## src/rtl/data_mem_unit.sv

```systemverilog
// Byte/half/word data memory with load extension, misalignment rejection and a
// post-reset clear sweep that zeroes every word before accepting requests.
module data_mem_unit #(
  parameter int ADDR_BITS = 7,
  parameter int ERR_BITS  = 8
) (
  input  logic                clock,
  input  logic                reset,
  input  logic                req,
  input  logic                we,
  input  logic [1:0]          size,
  input  logic                unsigned_ld,
  input  logic [31:0]         address,
  input  logic [31:0]         wdata,
  output logic                ready,
  output logic                busy,
  output logic                rvalid,
  output logic [31:0]         rdata,
  output logic                misalign,
  output logic [ERR_BITS-1:0] err_count
);

  localparam int DEPTH = 1 << ADDR_BITS;

  typedef enum logic {S_CLEAR, S_IDLE} state_t;

  state_t                r_state, w_state_next;
  logic [ADDR_BITS-1:0]  r_clr_idx;
  logic [31:0]           r_mem [DEPTH];
  logic                  r_rvalid, r_misalign;
  logic [31:0]           r_rdata;
  logic [ERR_BITS-1:0]   r_err_count;

  logic [ADDR_BITS-1:0]  w_idx;
  logic                  w_legal, w_accept, w_store, w_load, w_reject;
  logic [3:0]            w_be;
  logic [31:0]           w_wlanes, w_rd_word, w_load_data;
  logic [7:0]            w_byte;
  logic [15:0]           w_half;
  logic                  w_unused_addr;

  // Address bits above the word index wrap around and are intentionally ignored.
  assign w_idx         = address[ADDR_BITS+1:2];
  assign w_unused_addr = ^address[31:ADDR_BITS+2];

  always_comb begin
    w_state_next = r_state;
    ready        = 1'b0;
    busy         = 1'b0;
    case (r_state)
      S_CLEAR: begin
        busy = 1'b1;
        if (r_clr_idx == {ADDR_BITS{1'b1}}) w_state_next = S_IDLE;
      end
      default: ready = 1'b1;
    endcase
  end

  always_comb begin
    case (size)
      2'b00:   w_legal = 1'b1;
      2'b01:   w_legal = ~address[0];
      2'b10:   w_legal = (address[1:0] == 2'b00);
      default: w_legal = 1'b0;
    endcase
  end

  assign w_accept = req && ready;
  assign w_store  = w_accept && we && w_legal;
  assign w_load   = w_accept && !we && w_legal;
  assign w_reject = w_accept && !w_legal;

  // Store data is replicated across lanes so the byte enables alone pick the target.
  always_comb begin
    w_be     = 4'b0000;
    w_wlanes = wdata;
    case (size)
      2'b00: begin
        w_be[address[1:0]] = 1'b1;
        w_wlanes           = {4{wdata[7:0]}};
      end
      2'b01: begin
        w_be     = address[1] ? 4'b1100 : 4'b0011;
        w_wlanes = {2{wdata[15:0]}};
      end
      default: w_be = 4'b1111;
    endcase
  end

  assign w_rd_word = r_mem[w_idx];
  assign w_half    = address[1] ? w_rd_word[31:16] : w_rd_word[15:0];

  always_comb begin
    case (address[1:0])
      2'b00:   w_byte = w_rd_word[7:0];
      2'b01:   w_byte = w_rd_word[15:8];
      2'b10:   w_byte = w_rd_word[23:16];
      default: w_byte = w_rd_word[31:24];
    endcase
  end

  always_comb begin
    case (size)
      2'b00:   w_load_data = unsigned_ld ? {24'd0, w_byte} : {{24{w_byte[7]}}, w_byte};
      2'b01:   w_load_data = unsigned_ld ? {16'd0, w_half} : {{16{w_half[15]}}, w_half};
      default: w_load_data = w_rd_word;
    endcase
  end

  // Contents survive reset; the clear sweep runs only once reset is released.
  always_ff @(posedge clock) begin
    if (reset) begin
      if (r_state == S_CLEAR) begin
        r_mem[r_clr_idx] <= 32'd0;
      end else if (w_store) begin
        for (int i = 0; i < 4; i++) begin
          if (w_be[i]) r_mem[w_idx][i*8 +: 8] <= w_wlanes[i*8 +: 8];
        end
      end
    end
  end

  always_ff @(posedge clock) begin
    if (!reset) begin
      r_state   <= S_CLEAR;
      r_clr_idx <= '0;
    end else begin
      r_state <= w_state_next;
      if (r_state == S_CLEAR) r_clr_idx <= r_clr_idx + 1'b1;
    end
  end

  always_ff @(posedge clock) begin
    if (!reset) begin
      r_rvalid    <= 1'b0;
      r_misalign  <= 1'b0;
      r_rdata     <= 32'd0;
      r_err_count <= '0;
    end else begin
      r_rvalid   <= w_load;
      r_misalign <= w_reject;
      if (w_load) r_rdata <= w_load_data;
      if (w_reject && !(&r_err_count)) r_err_count <= r_err_count + 1'b1;
    end
  end

  assign rvalid    = r_rvalid;
  assign rdata     = r_rdata;
  assign misalign  = r_misalign;
  assign err_count = r_err_count;

endmodule

```

## config.mk

```make
export PLATFORM = ihp-sg13g2
export DESIGN_NAME = data_mem_unit
export DESIGN_NICKNAME = d
export VERILOG_FILES = /design/src/rtl/data_mem_unit.sv
export SDC_FILE = /design/constraint.sdc
export NUM_CORES = 2
export LEC_CHECK = 0
export BUFFER_PORTS_ARGS = -buffer_cell sg13g2_buf_2
export CAP_MARGIN = 5
export CORE_AREA = 30 30 889 892
export CTS_CLUSTER_SIZE = 8
export DETAILED_ROUTE_END_ITERATION = 12
export DIE_AREA = 0 0 919 922
export PLACE_DENSITY = 0.77
export SYNTH_ARGS = -nofsm -noshare
export SYNTH_HDL_FRONTEND = slang
export SYNTH_SLANG_ARGS = --single-unit
```

## constraint.sdc

```tcl
create_clock -name clock -period 2.72 [get_ports clock]
set_clock_uncertainty 0.05 [all_clocks]
set_input_delay 0.408 -clock clock [delete_from_list [all_inputs] [get_ports clock]]
set_output_delay 0.408 -clock clock [all_outputs]
set_load 0.1 [all_outputs]
```

== Word level (Yosys, flattened, before mapping) ==
Memory sizes are Yosys's and may differ from the RTL's.
Cells that the tools add are included.
Operators by class
  eq/ne operators: 5
  bitwise operators: 1
  reductions and logical operators: 15
  $add $sub $neg: 2
  mux-type cells: 40
  order comparisons: 2
Operators by type and width (count)
  $pmux W32 S2: 2
  $mux W32: 3
  $reduce_or A32 Y1: 1
  $mux W1: 27
  $pmux W8 S3: 1
  $mux W16: 1
  $add A8 B1 Y8 const B: 1
  $logic_and A1 B1 Y1: 8
  $mux W4: 2
  $pmux W4 S2: 1
  $reduce_and A8 Y1: 1
  $add A7 B1 Y7 const B: 1
  $eq A7 B7 Y1 const B: 1
  $mux W7: 1
  $eq A2 B1 Y1 const B: 2
  $eq A2 B2 Y1 const B: 2
  $logic_not A2 Y1: 2
  $logic_not A1 Y1: 3
  $lt A2 B3 Y1 const B: 1
  $pmux W1 S3: 1
  $demux W1 S2: 1
  $ge A2 B1 Y1 const B: 1
  $not A1 Y1: 1
Word-level totals
  memories kept: 1
  bits in writable memories: 4096
  input port bits: 71
  output and inout port bits: 44
  logic and storage cells: 72
  bits in registers: 50
Memory list
  r_mem: depth 128, bits a word 32, read ports 1, clocked after memory_dff 0, wr ports 1, line 29  | logic [31:0] r_mem [DEPTH];

== Longest topological paths before layout ==
  word-level depth: 12
  mapped depth: 16
  mapped depth without buffers: 9

== Worst setup path after synthesis ==
OpenSTA, ideal clock, no wires.
  path type: input port to flip-flop
  start: input address[4]
  end: register r_rdata[3] (netlist: rdata[3])
  stages: 13
  data arrival time: 1964 ps
  data required time: 2547 ps
  buffers on the path: 7
  library setup time: 123 ps
  setup slack: 583 ps
  cell sequence: buf_16 > buf_16 > buf_16 > buf_16 > buf_8 > buf_8 > buf_4 > mux4_1 > mux4_1 > mux4_1 > and2_1 > nor4_1 > nor2_1
Between the ends
  cells in the longest elaborated chain, start to end: 4
  elaborated cells on any way between the ends: 6
  classes of those cells: mux (5); memory (1)
Ends and longest elaborated chain
  start, declared: line 13  | input logic [31:0] address,
  $mem_v2 Z128 W32 *
  $pmux W8 S3 / $mux W16 (equally long branches): line 94, 91
  $mux W32 (on tied branches): line 104, 105
  $pmux W32 S2 *: line 103  | case (size)
  end signal, assigned: line 142  | if (w_load) r_rdata <= w_load_data;
  end, declared: line 31  | logic [31:0] r_rdata;
Every way passes the cells marked *; elsewhere a longest branch is shown, timed or not.
A chain may end at the register's enable or synchronous reset.

== Worst setup path in the final report ==
  start: input address[4]
  end: register r_rdata[4] (netlist: rdata[4])
Same word-level chain as after synthesis.

==> flow_summary.yaml <==
outcome:
  status: "complete, but fails checks"
  violations: "max-fanout violations, negative setup slack"
cts:
  clockBufferDepth: 5
  clkSlewWorstSetupHoldPaths_ns: 0.03
  clk_latency_ns: 0.56
  clock-root-buffer: "buf_16"
  h-tree-depth: 7
  cts_sinks: 4146
  postCtsSetupBuffers: 0
  cts_made_buffers: 716
  cts_tree: "built"
cells_and_area:
  finish.utilization_pct: 61.0
  drive_gt1_share_pct: 17.0
  area_growth_pct: 22.5
  nets: 19500
grt:
  grt_pass1_vias: 131000
  grt_overflow_total: 0
  grt_pass1_wl_um: 1220000
  antenna_found_initial: 12
  track_usage_pct: 13.1
  grt_max_degree: 17
synth:
  synth-seq-cells: 4146
  synth_area_sq_mm: 0.367
  ys_types: 40
  synth_top_flop_cell: "dfrbpq_1"
  yosysWarnings: 1
  synth.avg_cell_area_sq_um: 28.0
  ys_seq_area_share_pct: 55.3
  synthCells: 13100
timing:
  finalSetupTns_ns: -0.00491
  layout_min_cycle_time_ns: 2.72
  fin_crit_sh_pct: 100
  slew_headroom_pct: 76.7
  drv_fanout: 4
  finalSetupViolCount: 1
  fin_ws_ns: -0.00491
  tightest_slew_ns: 0.585
  rsz0062_at_grt: "no"
  finalHoldWorstSlack_ns: 0.245
  drv_slew: 0
  max_freq_mhz: 367
  finalHoldViolCount: 0
die:
  die_area_sq_mm: 0.847
  num_rows: 227
  die_width_um: 919
  initial_core_util_pct: 49.8
  fp.dieH_um: 922
  core_area_sq_mm: 0.737
  ios: 115
  tap_cells: 0
drt:
  ant_nets: 0
  drt_first_pass_iters: 5
  post-route-drc-count: 0
  drt_iter0_drc: 9235
  vias: 126000
  drt-total-wl_um: 888000
  vias_per_cell: 6.49
  wl_per_cell_um: 45.7
flow_run:
  max-cap-violations: 0
critical_path:
  crit_type: "input port to flop"
  start_kind: "input port"
  cp.required_ns: 3.10
  arrival_ns: 3.10
  critPathCaptureType: "flop"
  worst-path-max-fanout: 8
placed_design:
  dpl.hpwl_um: 687000
  place.gp.congestion: 0.580
  port_buffers: 91
min_path:
  hp-class: "input port to flop"
pwr:
  ir_drop_v: 0.0104
  power_mw: 146
  leakagePower_nw: 21900
  power_density_mw_per_mm2: 325
==> cell families (layout without fill, tap and decap cells) <==
group / after synthesis / after routing / synth area share (%)
and+or+nand+nor: 1434 / 1434 / 3.75
DFF: 4146 / 4146 / 55.3
muxes: 5349 / 5349 / 32.3
xor gates and xnor gates: 12 / 12 / 0.0474
buffers and inverters: 1591 / 3762 / 6.95
other: 1 / 4162 / 0.00198
AOI/OAI and AO/OA: 575 / 575 / 1.61
==> synth_stat cells (129+ instances only) <==
cell      instances  area share [%]
nor2_2          129            0.38
nand2_1         184            0.36
buf_8           543             3.5
a21oi_1         129            0.32
mux4_1         1086              11
o21ai_1         209            0.52
buf_1           162            0.32
dfrbpq_1       4146              55
nand2_2         491             1.5
buf_4           384             1.5
buf_2           429             1.1
a22oi_1         154            0.45
nand2b_1        142            0.35
mux2_1         4263              21
nor2_1          156            0.31
==> cell type report <==
type                    instances  area, sq um
fillers                     32600       287000
multi-input cells            7370       139000
tie cells                    4146        30100
flip-flops and latches       4146       203000
clock inverters                 1         5.44
inverters                      31          181
diodes                         16         87.1
repair buffers               3006        44800
clock buffers                 724        32800
==> per-stage QoR <==
step	area (sq um)	std cells	setup WS [ns]
2_1_floorplan	397000	17300	0.583
3_3_place_gp	417000	18700	-0.464
3_5_place_dp	417000	18700	-0.994
4_1_cts	450000	19400	0.0135
5_1_grt	450000	19400	0.0208
6_report	450000	19400	-0.00491
==> state kept, by name, indices dropped and copies added (netlist names) <==
| signal | flops |
|---|---|
| r_state | 1 |
| rvalid | 1 |
| misalign | 1 |
| err_count | 8 |
| r_clr_idx | 7 |
| rdata | 32 |
| r_mem | 4096 |
==> critical path: stages <==
cell	delay, ns
buf_2	0.16
buf_8	0.17
buf_16	0.11
buf_16	0.08
buf_2	0.17
buf_4	0.22
buf_4	0.19
mux4_1	0.19
mux4_1	0.24
nand2b_1	0.10
o21ai_1	0.10
buf_2	0.11
a21o_1	0.11
a221oi_1	0.29
a22oi_1	0.21
buf_8	0.13
a21oi_1	0.06
==> worst paths after layout <==
path	start	to	slack [ns]	cells after the start
setup / recovery	address[4]	rdata[4]	-0.005	17
hold / removal	we	rdata[5]	0.24	3
setup reg to reg	r_state	r_mem[78][5]	0.26	11
hold reg to reg	r_mem[96][27]	r_mem[96][27]	0.26	1
==> power breakdown <==
part	internal, mW	switching, mW	total (mW)
combinational	2.67	2.74	5.41
sequential	82.6	0.00563	82.6
clock	38.7	19.3	58.1
total	124	22.1	146
==> repair_timing <==
| item | in CTS | in global routing |
|---|---|---|
| endpoints found under the hold margin | 2 | 0 |
| resized for setup | 2 | 1 |
| hold buffers | 1 | 0 |
| pin swaps | 0 | 0 |
| endpoints found under the setup margin | 7 | 3 |
==> metal layers <==
metal	share of wire, %	wire length (um)	track usage, %
Metal2	48	423000	29.4
Metal3	45	400000	21.7
Metal4	6.5	57600	1.58
Metal5	0.84	7500	0.318
==> cells in the final DEF (no fill, tap or decap), types with 5 or more instances in the layout <==
| master | instances |
|---|---|
| a21o_1 | 10 |
| a21oi_1 | 129 |
| a21oi_2 | 11 |
| a221oi_1 | 62 |
| a22oi_1 | 154 |
| and2_1 | 55 |
| and3_1 | 8 |
| antennanp | 16 |
| buf_1 | 1075 |
| buf_16 | 810 |
| buf_2 | 523 |
| buf_4 | 306 |
| buf_8 | 1015 |
| dfrbpq_1 | 4146 |
| inv_1 | 27 |
| mux2_1 | 4263 |
| mux4_1 | 1086 |
| nand2_1 | 184 |
| nand2_2 | 491 |
| nand2b_1 | 142 |
| nand3_1 | 95 |
| nand4_1 | 23 |
| nor2_1 | 156 |
| nor2_2 | 129 |
| nor2b_1 | 40 |
| nor2b_2 | 10 |
| nor3_1 | 49 |
| nor4_1 | 17 |
| o21ai_1 | 209 |
| or2_1 | 15 |
| or4_1 | 7 |
| tiehi | 4146 |
| xnor2_1 | 7 |
| xor2_1 | 5 |
Power figures use the tool's default switching activity.
